**src/rtl/store_buffer.sv**
```systemverilog
// rtl/store_buffer.sv - circular store buffer with load forwarding and drain FSM
module store_buffer #(
    parameter int DEPTH = 4
) (
    input  logic        clk,
    input  logic        rst_n,
    input  logic        st_valid,
    input  logic [4:0]  st_addr,
    input  logic [31:0] st_data,
    output logic        st_ready,
    input  logic [4:0]  ld_addr,
    output logic        ld_hit,
    output logic [31:0] ld_data,
    output logic        mem_we,
    output logic [4:0]  mem_addr,
    output logic [31:0] mem_wdata,
    input  logic        mem_ack,
    input  logic        flush,
    output logic        empty,
    output logic        ovf
);

    localparam int PW = $clog2(DEPTH);
    localparam int CW = PW + 1;
    localparam logic [CW-1:0] FULL_COUNT = CW'(DEPTH);

    localparam logic [1:0] S_IDLE  = 2'd0;
    localparam logic [1:0] S_ISSUE = 2'd1;
    localparam logic [1:0] S_WAIT  = 2'd2;

    logic [4:0]       ent_addr [DEPTH];
    logic [31:0]      ent_data [DEPTH];
    logic [DEPTH-1:0] ent_valid;

    logic [PW-1:0] head;
    logic [PW-1:0] tail;
    logic [PW-1:0] fwd_idx;
    logic [CW-1:0] count;
    logic [CW-1:0] count_nxt;
    logic [1:0]    state;
    logic [1:0]    state_nxt;
    logic          flush_mode;
    logic          push;
    logic          pop;
    logic          busy;

    // Acceptance depends only on registered state so the processor sees a stable ready.
    assign st_ready = (count < FULL_COUNT) && !flush_mode;
    assign push     = st_valid && st_ready;
    assign busy     = (state != S_IDLE);
    assign pop      = busy && mem_ack;

    // The head entry cannot change while a write is outstanding, so these stay stable in WAIT.
    assign mem_we    = busy;
    assign mem_addr  = busy ? ent_addr[head] : '0;
    assign mem_wdata = busy ? ent_data[head] : '0;
    assign empty     = (count == '0) && (state == S_IDLE);

    // Occupancy after this edge, accounting for a simultaneous push and pop.
    always_comb begin
        count_nxt = count;
        case ({push, pop})
            2'b10:   count_nxt = count + CW'(1);
            2'b01:   count_nxt = count - CW'(1);
            default: count_nxt = count;
        endcase
    end

    // Drain FSM: issue the head entry and hold it until memory acknowledges.
    always_comb begin
        state_nxt = state;
        case (state)
            S_IDLE:  state_nxt = (count != '0) ? S_ISSUE : S_IDLE;
            S_ISSUE: begin
                if (mem_ack) state_nxt = (count_nxt == '0) ? S_IDLE : S_ISSUE;
                else         state_nxt = S_WAIT;
            end
            S_WAIT: begin
                if (mem_ack) state_nxt = (count_nxt == '0) ? S_IDLE : S_ISSUE;
                else         state_nxt = S_WAIT;
            end
            default: state_nxt = S_IDLE;
        endcase
    end

    // Forwarding scan from oldest to youngest so the youngest match wins.
    always_comb begin
        ld_hit  = 1'b0;
        ld_data = '0;
        fwd_idx = '0;
        for (int i = 0; i < DEPTH; i++) begin
            fwd_idx = head + PW'(i);
            if (ent_valid[fwd_idx] && (ent_addr[fwd_idx] == ld_addr)) begin
                ld_hit  = 1'b1;
                ld_data = ent_data[fwd_idx];
            end
        end
    end

    // Entry payload storage; validity is tracked separately so no reset is needed here.
    always_ff @(posedge clk) begin
        if (push) begin
            ent_addr[tail] <= st_addr;
            ent_data[tail] <= st_data;
        end
    end

    // Pointers, occupancy, FSM state and status flags.
    always_ff @(posedge clk or negedge rst_n) begin
        if (!rst_n) begin
            head       <= '0;
            tail       <= '0;
            count      <= '0;
            state      <= S_IDLE;
            ent_valid  <= '0;
            ovf        <= 1'b0;
            flush_mode <= 1'b0;
        end else begin
            count <= count_nxt;
            state <= state_nxt;
            if (pop) begin
                ent_valid[head] <= 1'b0;
                head            <= head + PW'(1);
            end
            if (push) begin
                ent_valid[tail] <= 1'b1;
                tail            <= tail + PW'(1);
            end
            if (st_valid && !st_ready) begin
                ovf <= 1'b1;
            end
            if (flush) begin
                flush_mode <= 1'b1;
            end else if ((count == '0) && (state == S_IDLE)) begin
                flush_mode <= 1'b0;
            end
        end
    end

endmodule

```
**config.mk**
```make
export PLATFORM = ihp-sg13g2
export DESIGN_NAME = store_buffer
export DESIGN_NICKNAME = d
export VERILOG_FILES = /design/src/rtl/store_buffer.sv
export SDC_FILE = /design/constraint.sdc
export NUM_CORES = 1
export LEC_CHECK = 0
export ABC_AREA = 1
export BUFFER_PORTS_ARGS = -buffer_cell sg13g2_buf_2
export CELL_PAD_IN_SITES_DETAIL_PLACEMENT = 1
export CELL_PAD_IN_SITES_GLOBAL_PLACEMENT = 1
export CORE_UTILIZATION = 33
export CTS_BUF_LIST = sg13g2_buf_4 sg13g2_buf_8
export DETAILED_ROUTE_END_ITERATION = 6
export HOLD_SLACK_MARGIN = 0.1
export PLACE_DENSITY = 0.69
export SYNTH_ARGS = -nofsm -noshare
export SYNTH_HDL_FRONTEND = slang
export SYNTH_SLANG_ARGS = --single-unit
```
**constraint.sdc**
```tcl
create_clock -name clk -period 3 [get_ports clk]
set_clock_uncertainty 0.15 [all_clocks]
set_input_delay 0.15 -clock clk [delete_from_list [all_inputs] [get_ports clk]]
set_output_delay 0.15 -clock clk [all_outputs]
set_load 0.05 [all_outputs]
```
**ihp-sg13g2_excerpts/config.mk**
```make
# Some lines of ihp-sg13g2/config.mk
# The design's config.mk overrides what is set with ?=.
export DONT_USE_CELLS += \
sg13g2_lgcp_1 \
sg13g2_sighold \
sg13g2_slgcp_1 \
sg13g2_dfrbp_2
export MIN_ROUTING_LAYER    ?= Metal2
export MAX_ROUTING_LAYER    ?= Metal5
```
**ihp-sg13g2_excerpts/tech.lef**
```lef
# Some lines of ihp-sg13g2/lef/sg13g2_tech.lef
LAYER Metal2
  TYPE ROUTING ;
  DIRECTION VERTICAL ;
  PITCH 0.48 ;
  WIDTH 0.20 ;
END Metal2
LAYER Metal3
  TYPE ROUTING ;
  DIRECTION HORIZONTAL ;
  PITCH 0.42 ;
  WIDTH 0.20 ;
END Metal3
LAYER Metal4
  TYPE ROUTING ;
  DIRECTION VERTICAL ;
  PITCH 0.48 ;
  WIDTH 0.20 ;
END Metal4
LAYER Metal5
  TYPE ROUTING ;
  DIRECTION HORIZONTAL ;
  PITCH 0.42 ;
  WIDTH 0.20 ;
END Metal5
# Some lines of ihp-sg13g2/lef/sg13g2_stdcell.lef
SITE CoreSite
  CLASS CORE ;
  SIZE 0.48 BY 3.78 ;
END CoreSite
```
**ihp-sg13g2_excerpts/setRC.tcl**
```tcl
# Some lines of ihp-sg13g2/setRC.tcl
# Resistance in kohm and capacitance in pF, per um of wire. Final timing uses extracted values instead.
set_layer_rc -layer Metal2 -resistance 2.53519E-03 -capacitance 1.69121E-04
set_layer_rc -layer Metal3 -resistance 1.54329E-03 -capacitance 1.82832E-04
set_layer_rc -layer Metal4 -resistance 6.31424E-04 -capacitance 1.66454E-04
set_layer_rc -layer Metal5 -resistance 6.84051E-04 -capacitance 8.57431E-05
set_wire_rc -signal -resistance 2.07259E-03 -capacitance 1.73072E-04
set_wire_rc -clock -resistance 2.48603E-03 -capacitance 1.44812E-04
```
**ihp-sg13g2_excerpts/cells.lib**
```liberty
/* Excerpt of the cell library that the flow read, with its values unchanged. It holds, for a
   selection of cell families, the type with the most instances after synthesis (run 1). Some cells
   of the worst setup path after synthesis (run 1) are included. Delay tables are given for some
   arcs of that path. Where several tables fit an arc's edges, the slowest sets its delay; tables
   that set no delay on this path are left out. Everything else is left out. */
/* ihp-sg13g2/lib/sg13g2_stdcell_typ_1p20V_25C.lib */
library (sg13g2_stdcell_typ_1p20V_25C) {
  delay_model : table_lookup;
  capacitive_load_unit (1,pf);
  leakage_power_unit : "1pW";
  time_unit : "1ns";
  voltage_unit : "1V";
  nom_temperature : 25;
  nom_voltage : 1.2;
  operating_conditions (sg13g2_stdcell_typ_1p20V_25C) {
    process : 1;
    temperature : 25;
    voltage : 1.2;
  }
  lu_table_template (TIMING_DELAY_7x7ds1) {
    variable_1 : input_net_transition;
    variable_2 : total_output_net_capacitance;
  }
  cell (sg13g2_dfrbpq_1) {
    area : 48.9888;
    cell_leakage_power : 510.516;
    pin (Q) {
      direction : "output";
      function : "IQ";
    }
    pin (CLK) {
      direction : "input";
      capacitance : 0.00276968;
    }
    pin (D) {
      direction : "input";
      capacitance : 0.00141962;
    }
    pin (RESET_B) {
      direction : "input";
      capacitance : 0.00508666;
    }
    ff (IQ,IQN) {
      clear : "RESET_B'";
      clocked_on : "CLK";
      next_state : "D";
    }
  }
  cell (sg13g2_inv_1) {
    area : 5.4432;
    cell_leakage_power : 63.0032;
    pin (Y) {
      direction : "output";
      function : "!(A)";
    }
    pin (A) {
      direction : "input";
      capacitance : 0.00286745;
    }
  }
  cell (sg13g2_nand2_1) {
    area : 7.2576;
    cell_leakage_power : 81.2456;
    pin (Y) {
      direction : "output";
      function : "!(A*B)";
    }
    pin (A) {
      direction : "input";
      capacitance : 0.00288593;
    }
    pin (B) {
      direction : "input";
      capacitance : 0.00297812;
    }
  }
  cell (sg13g2_nor2_1) {
    area : 7.2576;
    pin (Y) {
      direction : "output";
      function : "!(A+B)";
      timing () {
        related_pin : "A";
        timing_sense : negative_unate;
        timing_type : combinational;
        cell_rise (TIMING_DELAY_7x7ds1) {
          index_1 ("0.0186, 0.0966, 0.174, 0.3294, 0.6408, 1.263, 2.5074");
          index_2 ("0.001, 0.0234, 0.039, 0.0648, 0.108, 0.18, 0.3");
          values ( \
            "0.0419479, 0.172917, 0.262696, 0.410879, 0.65908, 1.07259, 1.76256", \
            "0.0656106, 0.20404, 0.294121, 0.442904, 0.691418, 1.10509, 1.79543", \
            "0.078468, 0.231196, 0.322426, 0.471306, 0.720053, 1.13415, 1.82326", \
            "0.0942048, 0.278964, 0.376611, 0.528871, 0.778382, 1.19248, 1.88214", \
            "0.113173, 0.354733, 0.468592, 0.635964, 0.89528, 1.31255, 2.0027", \
            "0.138483, 0.462657, 0.607311, 0.806095, 1.09842, 1.54006, 2.23976", \
            "0.171975, 0.607649, 0.801928, 1.06065, 1.41535, 1.92632, 2.68189" \
          );
        }
      }
    }
    pin (A) {
      direction : "input";
      capacitance : 0.00304068;
    }
    pin (B) {
      direction : "input";
      capacitance : 0.00291906;
    }
  }
  cell (sg13g2_o21ai_1) {
    area : 9.072;
    cell_leakage_power : 126.64;
    pin (Y) {
      direction : "output";
      function : "!((A1+A2)*B1)";
    }
    pin (A1) {
      direction : "input";
      capacitance : 0.00337155;
    }
    pin (A2) {
      direction : "input";
      capacitance : 0.0033406;
    }
    pin (B1) {
      direction : "input";
      capacitance : 0.00320963;
    }
  }
  cell (sg13g2_xor2_1) {
    area : 14.5152;
    pin (X) {
      direction : "output";
      function : "(A^B)";
      timing () {
        related_pin : "A";
        timing_sense : positive_unate;
        timing_type : combinational;
        when : "!B";
        cell_rise (TIMING_DELAY_7x7ds1) {
          index_1 ("0.0186, 0.0966, 0.174, 0.3294, 0.6408, 1.263, 2.5074");
          index_2 ("0.001, 0.0234, 0.039, 0.0648, 0.108, 0.18, 0.3");
          values ( \
            "0.0718354, 0.20564, 0.296091, 0.445045, 0.694123, 1.10901, 1.8009", \
            "0.108702, 0.241829, 0.332504, 0.481608, 0.731002, 1.14627, 1.83807", \
            "0.133612, 0.266107, 0.356604, 0.505868, 0.755481, 1.17018, 1.86198", \
            "0.170334, 0.302101, 0.392365, 0.541445, 0.790967, 1.2063, 1.8977", \
            "0.222817, 0.356297, 0.446345, 0.594935, 0.844276, 1.25952, 1.95092", \
            "0.293503, 0.432867, 0.521934, 0.669898, 0.91868, 1.33356, 2.0253", \
            "0.387629, 0.541088, 0.629822, 0.776436, 1.02483, 1.43892, 2.13028" \
          );
        }
      }
    }
    pin (A) {
      direction : "input";
      capacitance : 0.00574527;
    }
    pin (B) {
      direction : "input";
      capacitance : 0.00513561;
    }
  }
}
```
## Word level (Yosys, flattened, before mapping)

Memories as Yosys holds them, arrays and structs flattened.
Index checks and enable logic that the tools add are counted.

| word-level totals | value |
|---|---|
| bits in read-only memories | 0 |
| bits of input ports | 47 |
| output and inout port bits | 74 |
| register bits after elaboration | 15 |
| memories | 2 |
| bits in latches | 0 |
| RAM bits | 148 |

| cells by class | value |
|---|---|
| shift operators | 0 |
| reductions and logical operators | 20 |
| $add $sub $neg | 6 |
| $lt $le $gt $ge | 8 |
| divide/modulo/power cells | 0 |
| multiply operators | 0 |
| muxes and demuxes | 33 |
| equal/unequal tests | 8 |
| bitwise operators | 3 |

Memories:

| name | words | bits a word | rd ports | clocked after Yosys merged registers in | write ports | RTL line | RTL |
|---|---|---|---|---|---|---|---|
| ent_data | 4 | 32 | 4 | 0 | 1 | 32 | `logic [31:0] ent_data [DEPTH];` |
| ent_addr | 4 | 5 | 4 | 0 | 1 | 31 | `logic [4:0] ent_addr [DEPTH];` |

Operators with widths:

| operator | count |
|---|---|
| 32-bit 2-to-1 mux | 5 |
| 5-bit equality test | 4 |
| 1-bit 2-to-1 mux | 16 |
| 2-bit by 3-bit < comparator with 1-bit output, second input constant | 5 |
| 1-bit logical AND | 11 |
| 1-bit binary-select mux with 2-bit select | 4 |
| 4-bit 2-to-1 mux | 2 |
| 3-bit zero test | 2 |
| 3-bit case mux with 2 select lines | 1 |
| 5-bit 2-to-1 mux | 1 |
| 2-bit by 1-bit adder with 2-bit output, second input constant | 2 |
| 2-bit adder, second input constant | 2 |
| 4-bit AND | 1 |
| 1-bit demux with 2-bit select | 2 |
| 2-bit by 1-bit equality test with 1-bit output, second input constant | 2 |
| 2-bit equality test, second input constant | 2 |
| 2-bit by 1-bit >= comparator with 1-bit output, second input constant | 2 |
| 4-bit inverter | 1 |
| 4-bit bitwise OR | 1 |
| 2-bit case mux with 2 select lines | 1 |
| 2-bit nonzero test | 2 |
| 3-bit by 1-bit adder with 3-bit output, second input constant | 1 |
| 3-bit < comparator, second input constant | 1 |
| 3-bit nonzero test | 1 |
| other kinds (5) | 6 |

## Depth between registers and ports, before layout

Gate-level depths: netlist (run 1).

| logic depth | value |
|---|---|
| word-level depth | 9 |
| mapped depth | 18 |
| depth with buffers taken out | 14 |

## Worst setup path after synthesis (run 1)

OpenSTA, ideal clock, no wires.

| path | value |
|---|---|
| path kind | register to output |
| from | reg head[0] |
| to | out ld_data[1] |
| data required time | 2.700 ns |
| slack | 1.174 ns |
| arrival | 1.526 ns |
| stages on the path, launching flop included | 14 |
| cells stage by stage | dfrbpq_1 -> buf_8 -> buf_16 -> xor2_1 -> buf_8 -> nand2_2 -> nand2_2 -> xnor2_1 -> nand2_2 -> nor3_2 -> nor2_1 -> nor2_1 -> nor2b_1 -> nor2b_1 |

| between the ends | value |
|---|---|
| longest elaborated chain between the ends | 7 |

Ends and longest elaborated chain:

| element | RTL line | RTL |
|---|---|---|
| start, declared | 35 | `logic [PW-1:0] head;` |
| start signal, assigned | 123 | `head <= head + PW'(1);` |
| 2-bit by 1-bit adder with 2-bit output, or another cell as far along | 92 | `fwd_idx = head + PW'(i);` |
| memory read 4 x 5 bit, or another cell as far along | -- |  |
| 5-bit equality test, or another cell as far along | 93 | `if (ent_valid[fwd_idx] && (ent_addr[fwd_idx] == ld_addr)) begin` |
| 1-bit logical AND or 32-bit 2-to-1 mux (tied branches) | 93 |  |
| 32-bit 2-to-1 mux (2 in a row) | 93 |  |
| 32-bit 2-to-1 mux * | 93 |  |
| end, declared | 13 | `output logic [31:0] ld_data,` |

Every way passes the cells marked *; elsewhere a longest branch is shown, timed or not. The select of a mux whose other input is x is not followed.

## Final worst setup path (run 1)

| path | value |
|---|---|
| from | reg head[0] |
| to | out ld_data[28] |

The elaborated chain is that of the path after synthesis.

## Cells and area after synthesis (run 1), for the excerpt's cell types

Cells by type:

| cell type | count | area (µm²) |
|---|---|---|
| nand2_1 | 539 | 3911.8 |
| o21ai_1 | 392 | 3556.2 |
| dfrbpq_1 | 163 | 7985.2 |
| inv_1 | 122 | 664.1 |
| nor2_1 | 87 | 631.4 |
| xor2_1 | 1 | 14.5 |
| other types (21) | 523 | 5212.8 |
| total | 1827 | 21976.0 |

## Slew, load and delay along the worst setup path after synthesis (run 1)

OpenSTA, ideal clock, no wires.

| launch | value |
|---|---|
| path kind | register to output |
| clock arrival at the launching flip-flop | 0.0000 ns |

Arcs:

| cell type | pins | edges | input slew (ns) | output load (pF) | cell delay (ns) |
|---|---|---|---|---|---|
| dfrbpq_1 | CLK -> Q | rise -> rise | 0.0000 | 0.0087 | 0.1698 |
| buf_8 | A -> X | rise -> rise | 0.0467 | 0.0288 | 0.0804 |
| buf_16 | A -> X | rise -> rise | 0.0290 | 0.0582 | 0.0724 |
| xor2_1 | A -> X | rise -> rise | 0.0288 | 0.0087 | 0.1227 |
| buf_8 | A -> X | rise -> rise | 0.1000 | 0.0502 | 0.1143 |
| nand2_2 | B -> Y | rise -> fall | 0.0413 | 0.0055 | 0.0506 |
| nand2_2 | B -> Y | fall -> rise | 0.0467 | 0.0051 | 0.0398 |
| xnor2_1 | B -> Y | rise -> rise | 0.0292 | 0.0080 | 0.0933 |
| nand2_2 | A -> Y | rise -> fall | 0.1008 | 0.0054 | 0.0611 |
| nor3_2 | C -> Y | fall -> rise | 0.0436 | 0.0352 | 0.2098 |
| nor2_1 | A -> Y | rise -> fall | 0.2520 | 0.0031 | 0.0867 |
| nor2_1 | A -> Y | fall -> rise | 0.0598 | 0.0030 | 0.0665 |
| nor2b_1 | A -> Y | rise -> fall | 0.0477 | 0.0028 | 0.0348 |
| nor2b_1 | A -> Y | fall -> rise | 0.0236 | 0.0500 | 0.3238 |

| at the end point | value |
|---|---|
| arrival | 1.5259 ns |
| data required time | 2.7000 ns |
| slack | 1.1741 ns |

==> results of run 1 <==
-- flip-flops by register name, indices dropped and copies added, names as in the netlist --
signal	count
flush_mode	1
state	2
tail	2
count	3
ent_addr	20
ent_data	128
ovf	1
head	2
ent_valid	4
-- critical path, delay by kind of cell, from the launching register on --
kind | cells | cell delay, ns
buffers and inverters | 6 | 0.98
AND/OR/NAND/NOR | 6 | 0.50
XOR/XNOR | 2 | 0.36
flip-flops | 1 | 0.26
AO/OA/AOI/OAI | 1 | 0.06
-- logic make-up after synthesis --
family	after synthesis	synth area share, %
and+or+nand+nor	976	36.2
AOI/OAI and AO/OA	397	16.4
buffers and inverters	270	9.67
DFF	163	36.3
xor gates and xnor gates	19	1.25
muxes	1	0.0826
other	1	0.0330
-- cells in the final DEF, fill, tap and decap left out, types with 5 or more instances in the layout --
cell	n
nand2_1	538
o21ai_1	392
buf_1	186
dfrbpq_1	163
tiehi	148
buf_2	147
inv_1	125
nand3_1	101
nor2_1	87
nor3_1	68
nor2_2	60
buf_8	51
dlygate4sd3_1	41
nand2b_1	39
nor2b_1	36
nor2b_2	31
xnor2_1	18
nand2_2	12
a21oi_1	5
-- worst paths after layout --
check | to | cells after the start
min in group asynchronous | flush_mode$_DFFE_PN0P_ | 2
hold reg to reg | ovf$_DFFE_PN0P_ | 1
max in group asynchronous | ent_valid[0]$_DFF_PN0_ | 3
setup / recovery | ld_data[28] | 15
setup reg to reg | ent_data[3][27]$_DFFE_PP_ | 7
hold / removal | ovf$_DFFE_PN0P_ | 1
-- power groups by stage --
stage / Combinational [mW] / Sequential (mW) / Clock (mW)
after CTS: 5.23 / 4.12 / 1.93
after global routing: 5.90 / 4.17 / 2.05
after floorplan: 3.92 / 4.04 / 0
after global placement: 5.02 / 4.12 / 0
after detailed placement: 5.17 / 4.14 / 0
final: 5.30 / 4.11 / 1.90
-- layer usage --
metal   GRT usage [%]  vias to the layer above
Metal1              -                     6699
Metal2           21.1                     5748
Metal3           13.6                      199
Metal4          0.283                        2
Metal5              0                        -
-- layout make-up --
cell class | count | share of cell area, %
repair buffers | 379 | 13.1
flip-flops and latches | 163 | 30.5
clock inverters | 3 | 0.0623
inverters | 124 | 2.59
multi-input cells | 1393 | 45.3
tie cells | 148 | 4.10
clock buffers | 49 | 4.41
-- repair_timing --
action                                 in CTS  in global routing
endpoints found under the hold margin     165                  0
pin swaps                                   0                  2
setup buffers                               0                 13
resized for setup                           1                 19
hold buffers                               41                  0
setup endpoints to repair                   1                 32
gates cloned                                0                  0
==> results.toml, run 1 <==
[outcome]
status = "finished with violations"
violations = "max-fanout violations"

[cts]
tritoncts = "built"
cts_max_level = 5
clock_sinks = 163
clk_path_buf_depth = 3
cts_buffers = 49
clock_latency_ns = 0.31
cts_root_buf = "buf_8"
clk_pin_slew_ns = 0.03

[cells_and_area]
final_cells = 2259
n_fill_cell = 5060
multi_input_area_sq_um = 11900
drive_gt1_share_pct = 13.6
diodes = 0
fin_area_sq_um = 26200
seqCellArea_sq_um = 7990
final_core_utilization_pct = 40.2
nNetsFinal = 2305
area_growth_pct = 19.3

[power_and_ir_drop]
p_leak_nw = 2320
p_sw_share_pct = 40.7
p_per_area_nw_per_um2 = 431
p_seq_share_pct = 36.4
pwr-share-comb_pct = 46.8
internal_power_mw = 6.71
peakVddDrop_v = 0.0252
p_total_mw = 11.3
clockPowerShare_pct = 16.8
p_switching_mw = 4.60

[detailed_routing]
metal3WireLength_um = 24200
post_drt_via_cell_ratio = 5.60
firstDrtPassIters = 4
metal4_length_um = 1550
highest_layer = "Metal5"
wl_um = 56400
antenna_left = 0
vias = 12600
metal2Wirelength_um = 30600
drc = 0
wl_per_cell_um = 25.0
drtIter0Drc = 630

[yosys]
synthesis.area_sq_um = 22000
yosysUniqueCellTypes = 27
ys_seq_area_share_pct = 36.3
synth_seq_cells = 163
syn_inst = 1827
synth_common_cells = "539 x nand2_1, 392 x o21ai_1, 163 x dfrbpq_1, 122 x inv_1, 105 x buf_1"
synth_warnings = 1
yosys_most_used_dff = "dfrbpq_1"
post-synth-top-count-cell = "nand2_1"
synth.avg_cell_area_sq_um = 12.0
synth_largest_area_cell = "dfrbpq_1"
synthDominantCellAreaShare_pct = 36.3
synth_area_leaders = "dfrbpq_1 36%, nand2_1 18%, o21ai_1 16%"

[worst_setup_path]
start_kind = "register"
crit_required_ns = 2.70
critPathMaxStageDelay_ns = 0.26
crit_chain = "buf_4, xor2_1, buf_2, nand2b_1, o21ai_1, xnor2_1, nand2_1, nor2_2, buf_8, buf_1, buf_2, nor2_1, nor2b_1, nor2b_2, buf_2"
critPathCaptureType = "output pin"
crit_top_cell = "buf_2"
arrival_ns = 2.46
r2r_start = "count[2]$_DFF_PN0_"
crit_start = "head[0]$_DFFE_PN0P_"
cp_max_fo = 8
cp_slowest_cell = "dfrbpq_1"
crit_type = "register to output pin"
rrSetupSlack_ns = 0.92

[placement]
dp.cells = 2153
placed_area_sq_um = 24200
numPortBuffers = 120
place_ws_ns = 0.350
dp_hpwl_um = 45300
gp_congestion = 0.495

[timing]
maxSlewHeadroom_pct = 75.3
fin_setup_tns_ns = 0
setup_slack_ns = 0.238
final_max_slew_viol_count = 0
worst_pin_slew_ns = 0.619
fin_crit_sh_pct = 92.1
min_period_ns = 2.76
hold_violations = 0
drv_fanout = 1
setup_viol = 0
hold_ws_ns = 0.135
max_freq_ghz = 0.362

[floorplan]
die_w_um = 293
dieArea_sq_um = 85900
start_util_pct = 33.7
rows = 67
core_sq_um = 65300
top_level_ports = 121
die_h_um = 293
taps = 0

[grt]
grt_overflow = 0
grt_pass1_wl_um = 87600
grt_max_degree = 17
grt_pass1_vias = 13300
antenna_found_initial = 0
grtUsageTotal_pct = 8.58

[run]
drv_cap = 0

[hold_path]
hp-class = "register to register"
hold_start = "ovf$_DFFE_PN0P_"
(Power assumes the default switching activity.)
==> run 2: changes to the inputs <==
- clock period: 3 -> 3.31 ns (I/O delays scaled with it)
==> run 2 against run 1 <==
Effect of this change:
- the flow still finishes with violations (max-fanout violations)
- flip-flop and latch count did not move
- via count rose by 0.30%
- worst hold slack improved by 0.0025 ns
- sequential share of layout area rose by 0.078 points
- global-route usage barely moved
- clock-buffer cell count did not move
- critical path depth fell by 1
- highest routed layer is now Metal4
==> results.toml, run 2 (synthesis results as in run 1) <==
[cells_and_area]
fin_area_sq_um = 26200
top_regs = "ent_data (128), ent_addr (20), ent_valid (4)"
final_cell_mix = "539 x nand2_1, 392 x o21ai_1, 197 x buf_1"
nNetsFinal = 2299
drive_gt1_share_pct = 12.8
n_fill_cell = 5024
area_growth_pct = 19.0
diodes = 0
final_common_cell = "nand2_1"
largest_reg_flops = 128
largest-register = "ent_data"

[cts]
clk_path_buf_depth = 3
clock_latency_ns = 0.31
clock_sinks = 163
cts_buffers = 49
cts_root_buf = "buf_8"
cts_max_level = 5
tritoncts = "built"
clk_pin_slew_ns = 0.03

[floorplan]
top_level_ports = 121
taps = 0
dieArea_sq_um = 85900
die_w_um = 293
die_h_um = 293
start_util_pct = 33.7
rows = 67
core_sq_um = 65300

[run]
drv_cap = 0

[power_and_ir_drop]
p_seq_share_pct = 36.5
clockPowerShare_pct = 16.8
p_switching_mw = 4.17
p_sw_share_pct = 40.8
p_per_area_nw_per_um2 = 391
internal_power_mw = 6.05
p_leak_nw = 2330
pwr-share-comb_pct = 46.8
peakVddDrop_v = 0.00800

[grt]
grt_overflow = 0
grt_max_degree = 17
grtUsageTotal_pct = 8.55
grt_pass1_vias = 13200
antenna_found_initial = 0
grt_pass1_wl_um = 87400

[worst_setup_path]
crit_required_ns = 2.99
crit_top_cell = "buf_1"
cp_max_fo = 8
crit_type = "register to output pin"
start_kind = "register"
critPathCaptureType = "output pin"
crit_chain = "buf_1, xor2_1, buf_1, nand2_1, nand2_1, xnor2_1, nand3_1, nor2_2, buf_1, buf_2, buf_1, nand3_1, nor2b_2, buf_2"
critPathMaxStageDelay_ns = 0.26
arrival_ns = 2.72
cp_slowest_cell = "xor2_1"

[timing]
fin_setup_tns_ns = 0
maxSlewHeadroom_pct = 81.5
final_max_slew_viol_count = 0
drv_fanout = 1
min_period_ns = 3.03
max_freq_ghz = 0.330
hold_violations = 0
fin_crit_sh_pct = 91.6
worst_pin_slew_ns = 0.464
setup_viol = 0

[detailed_routing]
antenna_left = 0
drtIter0Drc = 556
wl_per_cell_um = 24.9
wl_um = 56100
post_drt_via_cell_ratio = 5.63
firstDrtPassIters = 4
vias = 12700
drc = 0

[placement]
placed_area_sq_um = 24200
numPortBuffers = 120
dp_hpwl_um = 45500
gp_congestion = 0.485

[outcome]
status = "finished with violations"
violations = "max-fanout violations"

[hold_path]
hp-class = "register to register"
==> run 2: cell count changes in the layout (fill, tap and decap cells not counted), sizes merged <==
cell	previous run	this run
buf	387	381
==> run 2: path summary, 6_finish.rpt <==
check	start	end	slack, ns	cells after the start
max	head[1]$_DFFE_PN0P_	ld_data[12]	0.28	14
min	ent_data[2][10]$_DFFE_PP_	ent_data[2][10]$_DFFE_PP_	0.14	2
max reg2reg	count[2]$_DFF_PN0_	ent_data[3][9]$_DFFE_PP_	1.28	8
min reg2reg	ent_data[2][10]$_DFFE_PP_	ent_data[2][10]$_DFFE_PP_	0.14	2
max in group asynchronous	rst_n	head[0]$_DFFE_PN0P_	2.35	3
min in group asynchronous	rst_n	count[1]$_DFF_PN0_	0.32	2
==> run 2: what timing repair did <==
action	CTS	global route
resized for setup	0	1
setup endpoints to repair	0	31
hold endpoints to repair	165	0
hold buffers	41	0
setup buffers	0	8
==> run 2: layout make-up <==
class,count,area (sq um),share of cell area (%)
clock buffers,49,1160,4.42
multi-input cells,1393,11900,45.4
flip-flops and latches,163,7990,30.5
clock inverters,3,16.3,0.0624
repair buffers,373,3380,12.9
tie cells,148,1070,4.11
inverters,124,679,2.59
==> run 2: per-stage QoR <==
| step | cells | hold slack, ns | worst slack, ns | utilization (%) | total power [mW] |
|---|---|---|---|---|---|
| global placement | 2152 | 0.127 | 0.557 | 37.1 | 8.29 |
| global route | 2253 | 0.155 | -0.00440 | 40.1 | 11.0 |
| CTS | 2245 | 0.141 | 0.124 | 39.9 | 10.2 |
| floorplan | 1974 | 0.0714 | 1.47 | - | 7.22 |
| finish | 2253 | 0.137 | 0.277 | 40.1 | 10.2 |
| detailed placement | 2152 | 0.132 | 0.483 | 37.1 | 8.45 |
==> run 2: power groups by stage <==
stage | sequential, mW | combinational [mW] | clock, mW
finish | 3.73 | 4.78 | 1.71
global route | 3.78 | 5.33 | 1.84
CTS | 3.73 | 4.75 | 1.74
detailed placement | 3.76 | 4.69 | 0
global placement | 3.74 | 4.55 | 0
floorplan | 3.66 | 3.55 | 0
==> run 2: routing by layer <==
layer / vias up / track usage, % / wire, um
Metal1: 6691 / - / -
Metal5: - / 0 / 0
Metal3: 149 / 13.7 / 24300
Metal4: 0 / 0.0149 / 1080
Metal2: 5846 / 21.2 / 30700
==> run 2: worst max-delay path: cells and delay by family, from the launching register on <==
family                    cells  cell delay, ns
and+or+nand+nor               6            0.71
xor gates and xnor gates      2            0.35
DFF                           1            0.24
buffers and inverters         6            1.11
==> run 3: changes to the inputs <==
- ABC_AREA: 1 -> unset
- CTS_CLUSTER_SIZE: unset -> 5
- PLACE_DENSITY: 0.69 -> 0.65
==> run 3 against run 2 <==
Effect of this change:
- the run still ends with max-fanout violations unresolved
- flip-flop and latch count did not move
- worst hold slack got worse by 0.0038 ns
- core utilization fell by 2.1 points
- area after synthesis rose by 7.6%
- clock-buffer cell count did not move
- total power fell by 15%
- synthesized cell count fell by 24%
- sequential power fell by 17%
- sequential share of layout area fell by 0.83 points
- first-iteration DRC count rose by 5.2%
- global-route usage fell by 0.52 points
- critical path type unchanged
- largest power group unchanged
==> results.toml, run 3 <==
[outcome]
status = "finished with violations"
violations = "max-fanout violations"

[yosys]
synth_area_leaders = "dfrbpq_1 34%, mux2_1 28%, nand3b_1 5.2%"
ys_seq_area_share_pct = 33.8
synth_largest_area_cell = "dfrbpq_1"
synthMuxAreaShare_pct = 29.3
synth-simple-area-share_pct = 16.3
synth_warnings = 1
synthesis.area_sq_um = 23600
synth.avg_cell_area_sq_um = 17.0
synth_compound_area_share_pct = 9.25
synth_seq_cells = 163
post-synth-top-count-cell = "mux2_1"
synth_common_cells = "360 x mux2_1, 163 x dfrbpq_1, 148 x buf_1, 106 x nor2_1, 100 x a21oi_1"
yosysUniqueCellTypes = 31
syn_inst = 1388
synthDominantCellAreaShare_pct = 33.8
synth_comb_area_leader = "multiplexers"
synthXorXnorAreaFrac_pct = 2.15
yosys_most_used_dff = "dfrbpq_1"

[floorplan]
core_sq_um = 70700
dieArea_sq_um = 91600
top_level_ports = 121
start_util_pct = 33.4
die_h_um = 303
rows = 70
die_w_um = 303
taps = 0

[cts]
clk_pin_slew_ns = 0.03
tritoncts = "built"
clock_latency_ns = 0.32
cts_max_level = 5
cts_buffers = 49
cts_root_buf = "buf_8"
clock_sinks = 163
clk_path_buf_depth = 3

[cells_and_area]
largest_reg_flops = 128
diodes = 0
final_core_utilization_pct = 38.0
largest-register = "ent_data"
top_regs = "ent_data (128), ent_addr (20), ent_valid (4)"
drive_gt1_share_pct = 11.0
nNetsFinal = 1756
n_fill_cell = 4926
final_cell_mix = "360 x mux2_1, 163 x dfrbpq_1, 161 x buf_1"
area_growth_pct = 13.8
final_common_cell = "mux2_1"
multi_input_area_sq_um = 13500
seqCellArea_sq_um = 7990

[detailed_routing]
wl_per_cell_um = 33.2
drc = 0
metal2Wirelength_um = 29300
firstDrtPassIters = 4
wl_um = 56800
metal3WireLength_um = 26400
drtIter0Drc = 585
antenna_left = 0
metal4_length_um = 1080
vias = 10700
post_drt_via_cell_ratio = 6.27

[timing]
max_freq_ghz = 0.325
fin_crit_sh_pct = 93.0
drv_fanout = 1
setup_slack_ns = 0.231
maxSlewHeadroom_pct = 76.5
final_max_slew_viol_count = 0
hold_violations = 0
rsz0062_at_grt = "false"
setup_viol = 0
hold_ws_ns = 0.133
worst_pin_slew_ns = 0.589
fin_setup_tns_ns = 0
min_period_ns = 3.08

[worst_setup_path]
rr_endpoint = "ent_data[0][8]$_DFFE_PP_"
critPathMaxStageDelay_ns = 0.37
crit_top_cell = "buf_1"
critPathCaptureType = "output pin"
crit_required_ns = 2.99
critical_path_buf_inv_count = 6
cp_max_fo = 8
r2r_start = "count[2]$_DFF_PN0_"
reg2reg_depth = 6
rrSetupSlack_ns = 1.20
crit_family = "buffers and inverters"
cp_slowest_cell = "buf_1"
arrival_ns = 2.76
start_kind = "register"
crit_chain = "buf_1, buf_1, inv_1, nand3_1, buf_1, a21oi_1, buf_1, mux2_1, mux2_1, a21o_1, buf_2"
crit_type = "register to output pin"

[hold_path]
min_to = "ovf$_DFFE_PN0P_"
hold-path-cell-count = 1
hold_start = "ovf$_DFFE_PN0P_"
hp-class = "register to register"

[run]
drv_cap = 0

[placement]
gp_congestion = 0.497
dp_hpwl_um = 43700
numPortBuffers = 120
place_ws_ns = 0.477

[grt]
antenna_found_initial = 0
grt_pass1_vias = 11700
grt_max_degree = 17
grt_overflow = 0
grt_pass1_wl_um = 86700
grtUsageTotal_pct = 8.03

[power_and_ir_drop]
p_per_area_nw_per_um2 = 322
peakVddDrop_v = 0.00695
p_total_mw = 8.67
p_leak_nw = 2750
-- run 3: cell types whose count changed after synthesis, sizes merged, moves of 34 or more --
cell and change:
nand3 -92, a21oi +95, inv -118, buf +72, nor2 -41, nor3 -34
or2 +36, a22oi +66, nor2b -63, nand2 -539, o21ai -381, mux2 +359
nand3b +96
-- run 3: power breakdown --
group	internal [mW]	total (mW)	switching, mW
Clock	1.09	1.72	0.634
Sequential	2.93	3.09	0.161
Combinational	1.66	3.85	2.19
Total	5.68	8.67	2.98
-- run 3: cells by family (layout without fill, tap and decap cells) --
kind of cell              count (synthesis)  after routing
AOI/OAI and AO/OA                       213            213
xor gates and xnor gates                 35             35
buffers and inverters                   224            399
DFF                                     163            163
muxes                                   370            370
other                                     1            148
and+or+nand+nor                         382            382
-- run 3: final cells by class --
class,instances,area share (%)
inverters,6,0.121
clock buffers,49,4.30
flip-flops and latches,163,29.7
tie cells,148,3.99
clock inverters,3,0.0607
repair buffers,341,11.7
multi-input cells,1000,50.1
-- run 3: per-layer routing --
metal | vias to the layer above | part of all wire, % | global-route usage, %
Metal5 | - | 0 | 0
Metal4 | 0 | 1.9 | 0.235
Metal3 | 129 | 46 | 13.5
Metal2 | 5065 | 52 | 18.9
Metal1 | 5533 | - | -
-- run 3: worst reg2reg max path: cells and delay by family (launching register included) --
family | cells | stage delay (ns)
AND/OR/NAND/NOR | 3 | 0.74
buffers and inverters | 2 | 0.66
flip-flops | 1 | 0.21
multiplexers | 1 | 0.24
-- run 3: worst max-delay path by stage --
stage	startpoint	endpoint	slack, ns	cells past startpoint
2_1_floorplan	head[1]$_DFFE_PN0P_	ld_data[10]	1.29	11
3_3_place_gp	head[1]$_DFFE_PN0P_	ld_data[15]	0.56	12
3_5_place_dp	head[1]$_DFFE_PN0P_	ld_data[5]	0.48	12
4_1_cts	head[1]$_DFFE_PN0P_	ld_data[5]	0.1	12
5_1_grt	head[0]$_DFFE_PN0P_	ld_data[6]	0.01	11
6_report	head[0]$_DFFE_PN0P_	ld_data[6]	0.23	11
-- run 3: repair_timing --
action	in CTS	in global routing
gates resized for setup	0	6
setup buffers	0	2
endpoints found under the hold margin	165	0
hold buffers	41	0
endpoints found under the setup margin	0	24
-- run 3: stage by stage --
stage	std cells	area, sq um
after floorplan	1535	24700
after detailed placement	1615	25000
after global placement	1615	25000
after CTS	1708	26900
after global routing	1710	26900
final	1710	26900
